**config.mk**
```make
export PLATFORM = ihp-sg13g2
export DESIGN_NAME = wavelet_sequencer
export DESIGN_NICKNAME = d
export VERILOG_FILES = /design/src/rtl/wavelet_sequencer_pkg.sv /design/src/rtl/wavelet_sequencer_tap.sv /design/src/rtl/wavelet_sequencer.sv
export SDC_FILE = /design/constraint.sdc
export NUM_CORES = 1
export LEC_CHECK = 0
export BUFFER_PORTS_ARGS = -buffer_cell sg13g2_buf_1
export CORE_AREA = 22 22 115 141
export CTS_BUF_LIST = sg13g2_buf_4 sg13g2_buf_8
export DETAILED_ROUTE_END_ITERATION = 10
export DIE_AREA = 0 0 137 163
export PLACE_DENSITY_LB_ADDON = 0.08
export RECOVER_POWER = 100
export SLEW_MARGIN = 0
export SYNTH_ARGS = -nofsm -noshare
export SYNTH_HDL_FRONTEND = slang
export SYNTH_SLANG_ARGS = --single-unit
```
**constraint.sdc**
```tcl
create_clock -name clk -period 2.5 [get_ports clk]
set_input_delay 0.375 -clock clk [delete_from_list [all_inputs] [get_ports clk]]
set_output_delay 0.375 -clock clk [all_outputs]
set_load 0.02 [all_outputs]
```
**src/rtl/wavelet_sequencer_pkg.sv**
```systemverilog
// Shared definitions for the wavelet sequencer and the FIR bank it feeds:
// FSM state encodings, default geometry and the filter-index width helper.
package wavelet_sequencer_pkg;

    localparam logic [1:0] WS_IDLE = 2'd0;
    localparam logic [1:0] WS_CALC = 2'd1;
    localparam logic [1:0] WS_DONE = 2'd2;

    localparam int DEFAULT_BITS_PER_ELEM = 8;
    localparam int DEFAULT_NUM_ELEM      = 7;
    localparam int DEFAULT_NUM_FILTERS   = 4;

    // A single filter still needs a one-bit index port.
    function automatic int idx_bits(input int num_filters);
        return (num_filters > 1) ? $clog2(num_filters) : 1;
    endfunction

endpackage

```
**src/rtl/wavelet_sequencer_tap.sv**
```systemverilog
// Tap delay line: element 0 holds the newest sample, the oldest element
// falls off the end on every enabled shift.
module tap_line
    import wavelet_sequencer_pkg::*;
#(
    parameter int BITS_PER_ELEM = DEFAULT_BITS_PER_ELEM,
    parameter int NUM_ELEM      = DEFAULT_NUM_ELEM
) (
    input  logic                              clk,
    input  logic                              rst,
    input  logic                              shift_en,
    input  logic [BITS_PER_ELEM-1:0]          sample,
    output logic [NUM_ELEM*BITS_PER_ELEM-1:0] taps
);

    // NOTE: the line is a handful of flops, not a RAM, so it is reset to
    // zero and the filters see a clean history after every reset.
    generate
        if (NUM_ELEM == 1) begin : g_single
            always_ff @(posedge clk or posedge rst) begin
                if (rst) begin
                    taps <= '0;
                end else if (shift_en) begin
                    taps <= sample;
                end
            end
        end else begin : g_multi
            // NOTE: non-blocking so every element reads its neighbour's old value.
            always_ff @(posedge clk or posedge rst) begin
                if (rst) begin
                    taps <= '0;
                end else if (shift_en) begin
                    taps <= {taps[(NUM_ELEM-1)*BITS_PER_ELEM-1:0], sample};
                end
            end
        end
    endgenerate

endmodule

```
**src/rtl/wavelet_sequencer.sv**
```systemverilog
// Sequencer for the wavelet FIR bank: captures a sample into the tap line,
// fires each filter's start strobe one per cycle, then pulses done.
module wavelet_sequencer
    import wavelet_sequencer_pkg::*;
#(
    parameter int BITS_PER_ELEM = DEFAULT_BITS_PER_ELEM,
    parameter int NUM_ELEM      = DEFAULT_NUM_ELEM,
    parameter int NUM_FILTERS   = DEFAULT_NUM_FILTERS,
    parameter int IDX_BITS      = idx_bits(NUM_FILTERS)
) (
    input  logic                              clk,
    input  logic                              rst,
    input  logic                              i_sample_valid,
    input  logic [BITS_PER_ELEM-1:0]          i_sample,
    input  logic                              i_clear_overrun,
    output logic [NUM_ELEM*BITS_PER_ELEM-1:0] o_taps,
    output logic [NUM_FILTERS-1:0]            o_start_calc,
    output logic [IDX_BITS-1:0]               o_filter_idx,
    output logic                              o_busy,
    output logic                              o_done,
    output logic                              o_overrun
);

    localparam logic [IDX_BITS-1:0] LAST_IDX = IDX_BITS'(NUM_FILTERS - 1);

    logic [1:0]               state;
    logic [IDX_BITS-1:0]      k;
    logic                     pending_valid;
    logic [BITS_PER_ELEM-1:0] pending_sample;
    logic                     shift_en;
    logic [BITS_PER_ELEM-1:0] shift_data;
    logic                     drop;

    // A sample arriving in DONE with nothing pending goes straight into the
    // line, so pending can never be left occupied when the FSM reaches IDLE.
    // NOTE: every output of this block gets a default first, so no latch is inferred.
    always_comb begin
        shift_en   = 1'b0;
        shift_data = i_sample;
        drop       = 1'b0;
        case (state)
            WS_IDLE: shift_en = i_sample_valid;
            WS_CALC: drop = i_sample_valid && pending_valid;
            WS_DONE: begin
                shift_en = pending_valid || i_sample_valid;
                if (pending_valid) begin
                    shift_data = pending_sample;
                end
            end
            default: ;
        endcase
    end

    always_ff @(posedge clk or posedge rst) begin
        if (rst) begin
            state <= WS_IDLE;
            k     <= '0;
        end else begin
            case (state)
                WS_IDLE: begin
                    k <= '0;
                    if (i_sample_valid) begin
                        state <= WS_CALC;
                    end
                end
                WS_CALC: begin
                    if (k == LAST_IDX) begin
                        state <= WS_DONE;
                        k     <= '0;
                    end else begin
                        k <= k + IDX_BITS'(1);
                    end
                end
                WS_DONE: begin
                    k     <= '0;
                    state <= shift_en ? WS_CALC : WS_IDLE;
                end
                default: begin
                    state <= WS_IDLE;
                    k     <= '0;
                end
            endcase
        end
    end

    // In DONE the pending slot is emptied into the line on the same edge,
    // so a simultaneous new sample can take its place without overrun.
    always_ff @(posedge clk or posedge rst) begin
        if (rst) begin
            pending_valid  <= 1'b0;
            pending_sample <= '0;
        end else begin
            case (state)
                WS_CALC: begin
                    if (i_sample_valid && !pending_valid) begin
                        pending_valid  <= 1'b1;
                        pending_sample <= i_sample;
                    end
                end
                WS_DONE: begin
                    if (pending_valid) begin
                        pending_valid <= i_sample_valid;
                        if (i_sample_valid) begin
                            pending_sample <= i_sample;
                        end
                    end
                end
                default: pending_valid <= 1'b0;
            endcase
        end
    end

    always_ff @(posedge clk or posedge rst) begin
        if (rst) begin
            o_overrun <= 1'b0;
        end else if (drop) begin
            o_overrun <= 1'b1;
        end else if (i_clear_overrun) begin
            o_overrun <= 1'b0;
        end
    end

    always_comb begin
        o_start_calc = '0;
        if (state == WS_CALC) begin
            o_start_calc[k] = 1'b1;
        end
    end

    assign o_filter_idx = k;
    assign o_busy       = (state != WS_IDLE);
    assign o_done       = (state == WS_DONE);

    tap_line #(
        .BITS_PER_ELEM(BITS_PER_ELEM),
        .NUM_ELEM     (NUM_ELEM)
    ) u_tap_line (
        .clk     (clk),
        .rst     (rst),
        .shift_en(shift_en),
        .sample  (shift_data),
        .taps    (o_taps)
    );

endmodule

```
# Yosys cells after proc, flatten, opt, wreduce, memory -nomap -nowiden
# Index checks and enable logic that the tools add are counted.
[classes]
addsub = 1
n_mux = 22
n_eq_ne = 8
order_cmp = 2
reduce_logical = 11
[op_table]
columns = ["op", "n"]
rows = [
  ["$mux W8", 5],
  ["$pmux W8 S2", 1],
  ["$mux W2", 4],
  ["$ne A2 B2 Y1 const B", 4],
  ["$mux W1", 7],
  ["$pmux W2 S3", 1],
  ["$reduce_bool A2 Y1", 3],
  ["$eq A2 B2 Y1 const B", 2],
  ["$mux W4", 1],
  ["$pmux W1 S2", 2],
  ["$reduce_and A4 Y1", 1],
  ["$logic_and A1 B1 Y1", 3],
  ["$lt A2 B3 Y1 const B", 1],
  ["$add A2 B1 Y2 const B", 1],
  ["$demux W1 S2", 1],
  ["$eq A2 B1 Y1 const B", 1],
  ["$ge A2 B1 Y1 const B", 1],
  ["$logic_not A2 Y1", 1],
  ["$ne A2 B1 Y1 const B", 1],
  ["$reduce_and A2 Y1", 1],
  ["$logic_not A1 Y1", 1],
  ["$logic_or A1 B1 Y1", 1],
]
[totals]
in_bits = 12
output_inout_bits = 65
elab_cells = 50
ff_bits = 70

# Longest topological paths before layout
# Gate-level depths: netlist of the first run.
[logic_depth]
ltp_word = 5
ltp_mapped = 5
ltp_nobuf = 3

# Cells and area by module
# From an unflattened synthesis of the first run, not the netlist that was laid out.
[hier_totals]
hier_cells = 230
area_unflattened_um2 = 5630.1
[by_module_without_submodules]
columns = ["module", "area_per_inst_um2", "seq_area_each_um2", "n_inst", "cells_per_inst"]
rows = [
  ["tap_line", 4026.2, 2743.4, 1, 119],
  ["wavelet_sequencer", 1603.9, 685.8, 1, 111],
]

# Worst setup path after synthesis of the first run
# Ideal clock, no wire load.
[synth_timing]
path_type = "input port to flip-flop"
from = "input i_sample_valid"
to = "register u_tap_line.taps[10]"
path_slack_ps = 1474
path_buffers = 2
arrival_time_ps = 904
t_required_ps = 2378
cell_stages = 5
setup_time_ps = 122
cell_sequence = "a21oi_2 nor2_2 buf_8 buf_16 mux2_1"
[synth_via]
elab_chain_cells = 2
[synth_rtl]
columns = ["element", "line_no", "source"]
rows = [
  ["from (decl)", "wavelet_sequencer.sv:13", "input logic i_sample_valid,"],
  ["$logic_or A1 B1 Y1", "wavelet_sequencer.sv:45", "shift_en = pending_valid || i_sample_valid;"],
  ["$pmux W1 S2 (*)", "wavelet_sequencer.sv:41", "case (state)"],
  ["to (signal assigned)", "wavelet_sequencer_tap.sv:33", "taps <= {taps[(NUM_ELEM-1)*BITS_PER_ELEM-1:0], sample};"],
  ["to (decl)", "wavelet_sequencer_tap.sv:13", "output logic [NUM_ELEM*BITS_PER_ELEM-1:0] taps"],
]
# Every way passes the cells marked *; elsewhere a longest branch is shown, timed or not.
# A chain may end at the register's enable or synchronous reset.

# Worst setup path in the final report of the first run
[layout_timing]
from = "register state[0]"
to = "output o_start_calc[3]"
[layout_via]
elab_chain_cells = 2
[layout_rtl]
columns = ["element", "line_no", "source"]
rows = [
  ["from (decl)", "wavelet_sequencer.sv:26", "logic [1:0] state;"],
  ["from (signal assigned)", "wavelet_sequencer.sv:76", "state <= shift_en ? WS_CALC : WS_IDLE;"],
  ["$eq A2 B1 Y1", "wavelet_sequencer.sv:125", "if (state == WS_CALC) begin"],
  ["$mux W4", "wavelet_sequencer.sv:125", ""],
  ["to (decl)", "wavelet_sequencer.sv:17", "output logic [NUM_FILTERS-1:0] o_start_calc,"],
]
# Every way passes these cells.

==> reports/metrics.json, run 1 <==
{
  "worst_setup_path": {
    "critical_path.slowest_cell": "sg13g2_dfrbpq_1",
    "timing.critical_path.buf_inv": 1,
    "timing.setup.critical_path_class": "reg2out",
    "end_kind": "primary output",
    "crit_path_max_incr_delay_ps": 230,
    "cp_cell_sequence": "nor2b_1, and3_1, buf_1",
    "crit_fanout": 6,
    "cp-start-kind": "flop",
    "timing.critical_path.max_delay_family": "simple AND/OR/NAND/NOR gates",
    "worst_ep_arrival_time_ps": 1070,
    "worst-endpoint-required_ps": 2120
  },
  "global_route": {
    "grt.metal2_usage": 0.150,
    "grt_use_metal4": 0,
    "grt_antenna_before_repair": 0,
    "grt_pass1_vias": 1849,
    "grt.overflow.total": 0,
    "first_pass_grt_wire_length_um": 13300,
    "grt_start_max_net_pins": 17,
    "grt_overall_usage": 0.0572,
    "use_metal3": 0.0874,
    "grt_busiest_layer": "Metal2"
  },
  "sta": {
    "final_min_period_over_clock_period": 0.580,
    "final.setup_skew_ps": 3.00,
    "setup_slack_ps": 1050,
    "post-route-min-period_ps": 1450,
    "pins_over_their_fanout_limit": 1,
    "rsz_0062_raised_after_global_routing": "false",
    "slew-limit-headroom": 0.791,
    "tightestPinTransition_ps": 523,
    "tns_ps": 0,
    "fmaxAchievable_ghz": 0.690,
    "final-setup-viol-count": 0,
    "final-max-slew-violation-count": 0,
    "hold_ws_ps": 221,
    "timing_hold_violations_final": 0
  },
  "logic_synthesis": {
    "cells_after_synthesis": 178,
    "synth-seq-cells": 70,
    "synth-warning-count": 1,
    "synth.yosys.seq_area_share": 0.659,
    "syn-num-nets": 190,
    "synth.avg_cell_area_um2": 29.2,
    "summed_instance_area_of_the_synthesized_netlist_mm2": 0.00521,
    "synthDistinctLibCells": 24
  },
  "route": {
    "ant_nets": 0,
    "route.detailed.vias_per_inst": 5.46,
    "firstDrtPassIters": 4,
    "metal4RoutedLength_um": 2,
    "route.layer.metal2.wl_um": 4820,
    "detailroute.via_count": 1593,
    "drt_iter0_drc": 59,
    "wl_per_cell_um": 29.1,
    "route.metal3.wl_um": 3680,
    "remaining_drc_errors": 0,
    "drt_wl_total_um": 8510
  },
  "die": {
    "die_span_y_um": 163,
    "io-pin-count": 77,
    "rows": 31,
    "die_width_um": 137,
    "die_area_mm2": 0.0223,
    "tapcell.inserted": 0,
    "fp.coreArea_mm2": 0.0109,
    "initial_core_utilization": 0.480
  },
  "clocking": {
    "cts.sinks": 70,
    "insertion_delay_of_the_later_clocked_pin_in_the_worst_skew_pair_ps": 340,
    "cts_max_level": 4,
    "clock_tree.root_cell": "sg13g2_buf_4",
    "tritoncts.num_buffers": 17,
    "clk_path_buf_depth": 2,
    "post-cts-setup-buffers": 0,
    "path_clk_slew_ps": 30,
    "cts.hold.buffers_added": 0,
    "cts.repair.resized": 0,
    "clock_tree_from_tritoncts": "built"
  },
  "power_and_ir_drop": {
    "power.ir.vdd_worst_uv": 3940,
    "power_per_cell_area_mw_per_mm2": 740,
    "power.static_leakage_nw": 329,
    "power_mw": 4.56
  },
  "finish": {
    "finish.instance_area_mm2": 0.00615,
    "leading_cell_type_in_the_layout_fill_and_taps_excluded": "sg13g2_buf_1",
    "instances_no_fill": 292,
    "finalCoreUtilization": 0.567,
    "final_layout_size_suffix_gt1_frac": 0.0993,
    "filler_cell_count": 588,
    "inserted_diodes": 0,
    "area_growth_from_synthesis_to_final_layout_pct": 18.2,
    "area_occupied_by_registers_mm2": 0.00343,
    "final_net_count": 296,
    "commonest_non_fill_non_tap_cells_in_the_layout": "94 x sg13g2_buf_1, 70 x sg13g2_dfrbpq_1, 63 x sg13g2_mux2_1",
    "multi_input_area_mm2": 0.00158
  },
  "hold_path": {
    "hp-class": "in2reg"
  },
  "placed_design": {
    "place_ws_ps": 985,
    "dpl_cell_area_mm2": 0.00573,
    "detailed_place_hpwl_um": 6590,
    "globalplace.congestion": 0.562,
    "numPlacedInstances": 265,
    "port-buffer-count": 76
  },
  "run_status": {
    "status": "complete, but fails checks",
    "violated_checks": "fanout limit"
  },
  "run": {
    "cap_violations": 0
  }
}
[layout make-up]
class | instances | area share
Sequential cell | 70 | 0.557
Multi-Input combinational cell | 98 | 0.257
Timing Repair Buffer | 94 | 0.111
Clock buffer | 17 | 0.0637
Clock inverter | 10 | 0.00884
Inverter | 3 | 0.00265
[tightest hold or removal path, delay by kind of cell]
kind	cells	cell delay [ps]
buffers and inverters	1	50
AO/OA/AOI/OAI	1	70
AND/OR/NAND/NOR	1	30
[cell usage after synthesis, drive strengths merged]
library cell / count / area (µm²)
mux2: 72 / 1320
dfrbpq: 70 / 3430
buf: 7 / 163
nor2b: 4 / 43.5
and2: 3 / 27.2
inv: 3 / 16.3
nor2: 3 / 25.4
a21o: 2 / 25.4
a21oi: 2 / 23.6
and3: 2 / 25.4
nand2b: 2 / 18.1
nor3: 2 / 18.1
or2: 2 / 21.8
a22oi: 1 / 10.8
nand2: 1 / 10.9
o21ai: 1 / 9.07
xnor2: 1 / 14.5
[flip-flops by register name (all words and copies together), names as in the netlist]
signal	cells
o_filter_idx	2
o_overrun	1
pending_sample	8
pending_valid	1
state	2
u_tap_line.taps	56
[routing by layer]
layer	part of all wire	vias to the layer above
Metal1	-	909
Metal2	0.57	682
Metal3	0.43	2
Metal4	0.00024	0
Metal5	0	-
[report_power, final]
| group | switching (mW) | internal, mW |
|---|---|---|
| clock network | 0.302 | 0.494 |
| logic | 0.613 | 0.623 |
| registers | 0.242 | 2.28 |
[kinds of logic after synthesis]
family | after synthesis | share of synthesized area
muxes | 72 | 0.254
DFF | 70 | 0.659
and+or+nand+nor | 19 | 0.0366
buffers and inverters | 10 | 0.0345
AOI/OAI and AO/OA | 6 | 0.0132
xor gates and xnor gates | 1 | 0.00279
[path summary, 6_finish.rpt]
| path | from | endpoint | slack (ps) | depth (start not counted) |
|---|---|---|---|---|
| worst min-delay path | i_clear_overrun | o_overrun | 220 | 3 |
| worst min register to register | u_tap_line.taps[53] | u_tap_line.taps[53] | 310 | 1 |
| max in group asynchronous | rst | pending_sample[1] | 1380 | 5 |
| worst max register to register | state[1] | u_tap_line.taps[46] | 1080 | 5 |
| min in group asynchronous | rst | u_tap_line.taps[35] | 360 | 2 |
| worst max-delay path | state[0] | o_start_calc[3] | 1050 | 3 |
(Power assumes the default switching activity.)
==> run 2: changes to the inputs <==
- clock period: 2.5 -> 1.4 ns (I/O delays scaled with it)
==> run 2 against run 1 <==
Non-clock buffer count is 8 higher. Critical path type unchanged. First-iteration DRC count is 1.7% lower. Global-route usage is 0.16 points lower. The run still ends with fanout limit unresolved. Die area stayed put. Sequential power is 79% higher. Largest power group unchanged. Highest routed layer is now Metal5.
==> reports/metrics.json, run 2 (same netlist as run 1, synthesis figures left out) <==
{
  "clocking": {
    "clk_path_buf_depth": {"value": 2, "change": "unchanged"},
    "insertion_delay_of_the_later_clocked_pin_in_the_worst_skew_pair": {"value": 330, "unit": "ps", "change": "about the same"},
    "path_clk_slew": {"value": 30, "unit": "ps", "change": "about the same"},
    "tritoncts.num_buffers": {"value": 17, "change": "unchanged"},
    "clock_tree.root_cell": "sg13g2_buf_4",
    "cts.sinks": {"value": 70, "change": "unchanged"},
    "clock_tree_from_tritoncts": "built",
    "cts.hold.buffers_added": {"value": 0, "change": "unchanged"},
    "cts_max_level": {"value": 4, "change": "unchanged"}
  },
  "run_status": {
    "status": "complete, but fails checks",
    "violated_checks": "fanout limit"
  },
  "route": {
    "remaining_drc_errors": {"value": 0, "change": "unchanged"},
    "route.metal3.wl": {"value": 3760, "unit": "µm", "change": "+2.1%"},
    "firstDrtPassIters": {"value": 4, "change": "unchanged"},
    "drt_iter0_drc": {"value": 58, "change": "-1.7%"},
    "route.detailed.vias_per_inst": {"value": 5.43, "change": "-0.41%"},
    "route.layer.metal2.wl": {"value": 4610, "unit": "µm", "change": "-4.4%"},
    "ant_nets": {"value": 0, "change": "unchanged"},
    "metal4RoutedLength": {"value": 50, "unit": "µm", "change": "+2400%"},
    "detailroute.via_count": {"value": 1630, "change": "+2.3%"},
    "drt_wl_total": {"value": 8430, "unit": "µm", "change": "-0.98%"},
    "wl_per_cell": {"value": 28.1, "unit": "µm", "change": "-3.6%"}
  },
  "worst_setup_path": {
    "cp-start-kind": "flop",
    "worst-endpoint-required": {"value": 1190, "unit": "ps", "change": "-930 ps"},
    "timing.reg2reg.setup_slack": {"value": 140, "unit": "ps", "change": "-940 ps"},
    "timing.setup.critical_path_class": "reg2out",
    "worstReg2RegStart": "state[1]",
    "crit_fanout": {"value": 6, "change": "unchanged"},
    "timing_startpoint_of_the_critical_path": "state[0]",
    "end_kind": "primary output",
    "worst_ep_arrival_time": {"value": 1070, "unit": "ps", "change": "about the same"}
  },
  "finish": {
    "final_layout_size_suffix_gt1_frac": {"value": 0.107, "change": "+0.00735"},
    "leading_cell_type_in_the_layout_fill_and_taps_excluded": "sg13g2_buf_1",
    "reg_top3": "u_tap_line.taps: 56 flops, pending_sample: 8 flops",
    "finish.instance_area": {"value": 0.00625, "unit": "mm²", "change": "+1.6%"},
    "register_with_the_most_flip_flops": "u_tap_line.taps",
    "area_growth_from_synthesis_to_final_layout_pct": 20.1,
    "commonest_non_fill_non_tap_cells_in_the_layout": "100 x sg13g2_buf_1, 70 x sg13g2_dfrbpq_1, 63 x sg13g2_mux2_1",
    "inserted_diodes": {"value": 0, "change": "unchanged"},
    "largest_reg_flops": {"value": 56, "change": "unchanged"},
    "final_net_count": {"value": 304, "change": "+2.7%"},
    "filler_cell_count": {"value": 562, "change": "-4.4%"}
  },
  "sta": {
    "setup_slack": {"value": 124, "unit": "ps", "change": "-926 ps"},
    "tns": {"value": 0, "unit": "ps", "change": "unchanged"},
    "rsz_0062_raised_after_global_routing": "false",
    "final-setup-viol-count": {"value": 0, "change": "unchanged"},
    "final-max-slew-violation-count": {"value": 0, "change": "unchanged"},
    "slew-limit-headroom": {"value": 0.881, "change": "+0.0899"},
    "final_min_period_over_clock_period": 0.912,
    "pins_over_their_fanout_limit": {"value": 1, "change": "unchanged"},
    "fmaxAchievable_ghz": 0.783,
    "timing_hold_violations_final": {"value": 0, "change": "unchanged"},
    "final.setup_skew": {"value": 4.49, "unit": "ps", "change": "+1.49 ps"},
    "post-route-min-period_ps": 1280,
    "tightestPinTransition": {"value": 298, "unit": "ps", "change": "-226 ps"}
  },
  "power_and_ir_drop": {
    "combinationalPowerShare": {"value": 0.277, "change": "+0.006"},
    "intPower": {"value": 6.11, "unit": "mW", "change": "+80%"},
    "power_per_cell_area": {"value": 1310, "unit": "mW/mm²", "change": "+77%"},
    "power_switching_share": {"value": 0.254, "change": "-0.000303"},
    "pwr-share-clk": {"value": 0.172, "change": "-0.003"},
    "power.ir.vdd_worst": {"value": 6680, "unit": "µV", "change": "+69%"},
    "seq_power_share": {"value": 0.551, "change": "-0.003"},
    "power.net_switching": {"value": 2.08, "unit": "mW", "change": "+79%"},
    "power.static_leakage": {"value": 330, "unit": "nW", "change": "about the same"}
  },
  "hold_path": {
    "hp-class": "in2reg",
    "worst_hold_startpoint": "i_clear_overrun"
  },
  "placed_design": {
    "detailed_place_hpwl": {"value": 6680, "unit": "µm", "change": "+1.3%"},
    "port-buffer-count": {"value": 76, "change": "unchanged"},
    "place_ws": {"value": 257, "unit": "ps", "change": "-728 ps"},
    "dpl_cell_area": {"value": 0.00583, "unit": "mm²", "change": "+1.7%"},
    "globalplace.congestion": {"value": 0.545, "change": "-3.1%"}
  },
  "global_route": {
    "grt_antenna_before_repair": {"value": 0, "change": "unchanged"},
    "grt_overall_usage": {"value": 0.0556, "change": "-0.00163"},
    "first_pass_grt_wire_length": {"value": 13000, "unit": "µm", "change": "-2.6%"},
    "grt.overflow.total": {"value": 0, "change": "unchanged"},
    "grt_start_max_net_pins": {"value": 17, "change": "unchanged"},
    "grt_pass1_vias": {"value": 1819, "change": "-1.6%"}
  },
  "die": {
    "tapcell.inserted": {"value": 0, "change": "unchanged"},
    "fp.coreArea": {"value": 0.0109, "unit": "mm²", "change": "unchanged"},
    "rows": {"value": 31, "change": "unchanged"},
    "die_area": {"value": 0.0223, "unit": "mm²", "change": "unchanged"},
    "initial_core_utilization": {"value": 0.480, "change": "unchanged"},
    "io-pin-count": {"value": 77, "change": "unchanged"},
    "die_span_y": {"value": 163, "unit": "µm", "change": "unchanged"},
    "die_width": {"value": 137, "unit": "µm", "change": "unchanged"}
  },
  "run": {
    "cap_violations": {"value": 0, "change": "unchanged"}
  }
}
[run 2: cell types whose count changed in the layout (fill, tap and decap cells not counted)]
cell	change
sg13g2_nand2b_2	+1
sg13g2_buf_1	+6
sg13g2_buf_8	+2
sg13g2_nand2b_1	-1
[run 2: path summary, 6_finish.rpt]
check | to | cells after the start
hold / removal | o_overrun | 3
min in group asynchronous | u_tap_line.taps[52] | 2
hold reg to reg | u_tap_line.taps[54] | 1
max in group asynchronous | u_tap_line.taps[39] | 4
setup / recovery | o_start_calc[3] | 3
setup reg to reg | u_tap_line.taps[18] | 5
[run 2: layout make-up]
class / count / area, µm² / area share
Clock inverter: 10 / 54.4 / 0.00871
Clock buffer: 17 / 392 / 0.0627
Timing Repair Buffer: 102 / 773 / 0.124
Inverter: 3 / 16.3 / 0.00261
Multi-Input combinational cell: 98 / 1590 / 0.254
Sequential cell: 70 / 3430 / 0.549
[run 2: per-layer routing]
layer	GRT usage	share of wire
Metal2	0.143	0.55
Metal3	0.0868	0.45
Metal4	0	0.0059
Metal5	0	0.00047
[run 2: per-stage QoR]
stage | utilization | power (mW) | cells | hold slack, ps
final | 0.576 | 8.19 | 300 | 71.3
after global routing | 0.576 | 8.62 | 300 | 46.4
after global placement | 0.537 | 6.86 | 273 | 307
after floorplan | - | 6.14 | 178 | 299
after detailed placement | 0.537 | 6.90 | 273 | 306
after CTS | 0.578 | 8.32 | 300 | 58.6
[run 2: critical path, stage by stage (launching register included)]
cell and delay, ps:
sg13g2_dfrbpq_1 230, sg13g2_nor2b_1 220, sg13g2_and3_1 160, sg13g2_buf_1 120
[run 2: power by group through the flow]
| stage | combinational, mW | sequential (mW) | clock (mW) |
|---|---|---|---|
| after detailed placement | 2.33 | 4.56 | 0 |
| after global routing | 2.46 | 4.64 | 1.53 |
| after floorplan | 1.22 | 4.92 | 0 |
| final | 2.26 | 4.51 | 1.41 |
| after CTS | 2.34 | 4.54 | 1.44 |
| after global placement | 2.31 | 4.55 | 0 |
[run 2: repair_timing]
| action | CTS | global route |
|---|---|---|
| resized for setup | 0 | 1 |
| endpoints found under the hold margin | 0 | 0 |
| endpoints found under the setup margin | 0 | 1 |
| setup buffers | 0 | 0 |
==> run 3: changes to the inputs <==
- HOLD_SLACK_MARGIN: default -> 0.1
==> run 3 against run 2 <==
The run still ends with fanout limit unresolved. Clock power is essentially flat. Global-route usage barely moved. Largest cell class unchanged. Fmax down 0.16%. Sequential share of layout area fell by 1.3 points.
==> reports/metrics.json, run 3 (same netlist as run 1, synthesis figures left out) <==
{
  "sta": {
    "pins_over_their_fanout_limit": {"value": 1, "change": "unchanged"},
    "tightestPinTransition": {"value": 301, "unit": "ps", "change": "+3.81 ps"},
    "final.setup_skew": {"value": 4.05, "unit": "ps", "change": "-0.444 ps"},
    "slew-limit-headroom": {"value": 0.880, "change": "-0.00152"},
    "timing_hold_violations_final": {"value": 0, "change": "unchanged"},
    "final-max-slew-violation-count": {"value": 0, "change": "unchanged"},
    "rsz_0062_raised_after_global_routing": "false",
    "post-route-min-period": {"value": 1280, "unit": "ps", "change": "+1.98 ps"},
    "fmaxAchievable": {"value": 0.782, "unit": "GHz", "change": "-0.16%"},
    "final_min_period_over_clock_period": {"value": 0.913, "change": "+0.00142"},
    "tns": {"value": 0, "unit": "ps", "change": "unchanged"},
    "final-setup-viol-count": {"value": 0, "change": "unchanged"}
  },
  "worst_setup_path": {
    "end_kind": "primary output",
    "crit_fanout": {"value": 6, "change": "unchanged"},
    "timing.setup.critical_path_class": "reg2out",
    "cp-start-kind": "flop",
    "worst_ep_arrival_time": {"value": 1070, "unit": "ps", "change": "about the same"},
    "timing.critical_path.max_delay_family": "simple AND/OR/NAND/NOR gates",
    "crit_path_max_incr_delay": {"value": 230, "unit": "ps", "change": "about the same"},
    "cp_cell_sequence": "nor2b_1, and3_1, buf_1",
    "worst-endpoint-required": {"value": 1190, "unit": "ps", "change": "about the same"},
    "critical_path.slowest_cell": "sg13g2_dfrbpq_1",
    "timing.critical_path.buf_inv": {"value": 1, "change": "unchanged"},
    "timing.reg2reg.setup_slack": {"value": 130, "unit": "ps", "change": "about the same"}
  },
  "die": {
    "die_area": {"value": 0.0223, "unit": "mm²", "change": "unchanged"},
    "die_width": {"value": 137, "unit": "µm", "change": "unchanged"},
    "initial_core_utilization": {"value": 0.480, "change": "unchanged"},
    "rows": {"value": 31, "change": "unchanged"},
    "fp.coreArea": {"value": 0.0109, "unit": "mm²", "change": "unchanged"},
    "io-pin-count": {"value": 77, "change": "unchanged"},
    "die_span_y": {"value": 163, "unit": "µm", "change": "unchanged"},
    "tapcell.inserted": {"value": 0, "change": "unchanged"}
  },
  "finish": {
    "reg_top3": "u_tap_line.taps: 56 flops, pending_sample: 8 flops",
    "inserted_diodes": {"value": 0, "change": "unchanged"},
    "leading_cell_type_in_the_layout_fill_and_taps_excluded": "sg13g2_buf_1",
    "area_occupied_by_registers": {"value": 0.00343, "unit": "mm²", "change": "unchanged"},
    "register_with_the_most_flip_flops": "u_tap_line.taps",
    "finish.instance_area": {"value": 0.00640, "unit": "mm²", "change": "+2.4%"},
    "largest_reg_flops": {"value": 56, "change": "unchanged"},
    "multi_input_area": {"value": 0.00159, "unit": "mm²", "change": "unchanged"},
    "filler_cell_count": {"value": 545, "change": "-3.0%"},
    "final_net_count": {"value": 313, "change": "+3.0%"},
    "final_layout_size_suffix_gt1_frac": {"value": 0.104, "change": "-0.00311"},
    "area_growth_from_synthesis_to_final_layout_pct": 22.9,
    "commonest_non_fill_non_tap_cells_in_the_layout": "100 x sg13g2_buf_1, 70 x sg13g2_dfrbpq_1, 63 x sg13g2_mux2_1",
    "finalCoreUtilization": {"value": 0.589, "change": "+0.0135"}
  },
  "route": {
    "detailroute.via_count": {"value": 1641, "change": "+0.67%"},
    "ant_nets": {"value": 0, "change": "unchanged"},
    "remaining_drc_errors": {"value": 0, "change": "unchanged"},
    "drt_iter0_drc": {"value": 64, "change": "+10%"},
    "route.detailed.vias_per_inst": {"value": 5.31, "change": "-2.3%"},
    "drt_wl_total": {"value": 8500, "unit": "µm", "change": "+0.90%"},
    "firstDrtPassIters": {"value": 4, "change": "unchanged"},
    "wl_per_cell": {"value": 27.5, "unit": "µm", "change": "-2.0%"}
  },
  "clocking": {
    "cts.sinks": {"value": 70, "change": "unchanged"},
    "clock_tree_from_tritoncts": "built",
    "clock_tree.root_cell": "sg13g2_buf_4",
    "insertion_delay_of_the_later_clocked_pin_in_the_worst_skew_pair": {"value": 330, "unit": "ps", "change": "about the same"},
    "cts_max_level": {"value": 4, "change": "unchanged"},
    "path_clk_slew": {"value": 30, "unit": "ps", "change": "about the same"},
    "tritoncts.num_buffers": {"value": 17, "change": "unchanged"},
    "clk_path_buf_depth": {"value": 2, "change": "unchanged"}
  },
  "power_and_ir_drop": {
    "power_per_cell_area": {"value": 1280, "unit": "mW/mm²", "change": "-2.1%"},
    "power.ir.vdd_worst": {"value": 10500, "unit": "µV", "change": "+57%"},
    "power.static_leakage": {"value": 325, "unit": "nW", "change": "-1.3%"}
  },
  "run_status": {
    "status": "complete, but fails checks",
    "violated_checks": "fanout limit"
  },
  "hold_path": {
    "hp-class": "in2reg"
  },
  "run": {
    "cap_violations": {"value": 0, "change": "unchanged"}
  },
  "placed_design": {
    "globalplace.congestion": {"value": 0.545, "change": "unchanged"},
    "detailed_place_hpwl": {"value": 6680, "unit": "µm", "change": "unchanged"},
    "port-buffer-count": {"value": 76, "change": "unchanged"},
    "dpl_cell_area": {"value": 0.00583, "unit": "mm²", "change": "unchanged"}
  },
  "global_route": {
    "grt_overall_usage": {"value": 0.0560, "change": "+0.000407"},
    "grt_start_max_net_pins": {"value": 17, "change": "unchanged"},
    "first_pass_grt_wire_length": {"value": 13100, "unit": "µm", "change": "+0.99%"},
    "grt_antenna_before_repair": {"value": 0, "change": "unchanged"},
    "grt.overflow.total": {"value": 0, "change": "unchanged"},
    "grt_pass1_vias": {"value": 1844, "change": "+1.4%"}
  }
}
run 3: cell types whose count changed in the layout (fill, tap and decap cells not counted):
| cell | change |
|---|---|
| sg13g2_dlygate4sd3_1 | +9 |
run 3: area by class of cell:
class	count	share of cell area
flip-flops and latches	70	0.536
multi-input cells	98	0.248
repair buffers	111	0.144
clock buffers	17	0.0613
clock inverters	10	0.00851
inverters	3	0.00255
run 3: report_power, final:
part           internal, mW  switching (mW)
clock network         0.881           0.530
registers              4.08           0.434
logic                  1.16            1.12
run 3: path summary, 6_finish.rpt:
path                                          start                  end  cells after the start
worst max-delay path                       state[0]      o_start_calc[3]                      3
worst min-delay path                 i_sample_valid        pending_valid                      3
worst max register to register             state[1]  u_tap_line.taps[18]                      5
worst min register to register  u_tap_line.taps[54]  u_tap_line.taps[54]                      1
max in group asynchronous                       rst  u_tap_line.taps[39]                      4
min in group asynchronous                       rst  u_tap_line.taps[52]                      2
run 3: worst register-to-register path, stage by stage, from the launching register on:
cell,delay [ps]
sg13g2_dfrbpq_1,230
sg13g2_a21oi_1,90
sg13g2_nor2_1,250
sg13g2_buf_1,270
sg13g2_buf_1,160
sg13g2_mux2_1,170
run 3: metal layers:
| layer | share of wire | wire, µm | up-vias | track usage |
|---|---|---|---|---|
| Metal5 | 0 | 0 | - | 0 |
| Metal4 | 0.00082 | 7 | 0 | 0 |
| Metal3 | 0.44 | 3740 | 4 | 0.0871 |
| Metal2 | 0.56 | 4750 | 700 | 0.145 |
| Metal1 | - | - | 937 | - |
run 3: timing repair:
| item | in CTS | in global routing |
|---|---|---|
| resized for setup | 0 | 1 |
| endpoints found under the setup margin | 0 | 1 |
| hold buffers | 9 | 0 |
| setup buffers | 0 | 0 |
| hold endpoints to repair | 9 | 0 |
run 3: through the flow:
| step | power (mW) | std cells | setup WS [ps] | hold WS [ps] |
|---|---|---|---|---|
| global placement | 6.86 | 273 | 307 | 307 |
| global route | 8.64 | 309 | 19.4 | 161 |
| CTS | 8.34 | 309 | 75.9 | 145 |
| detailed placement | 6.90 | 273 | 257 | 306 |
| finish | 8.20 | 309 | 122 | 168 |
| floorplan | 6.14 | 178 | 375 | 299 |
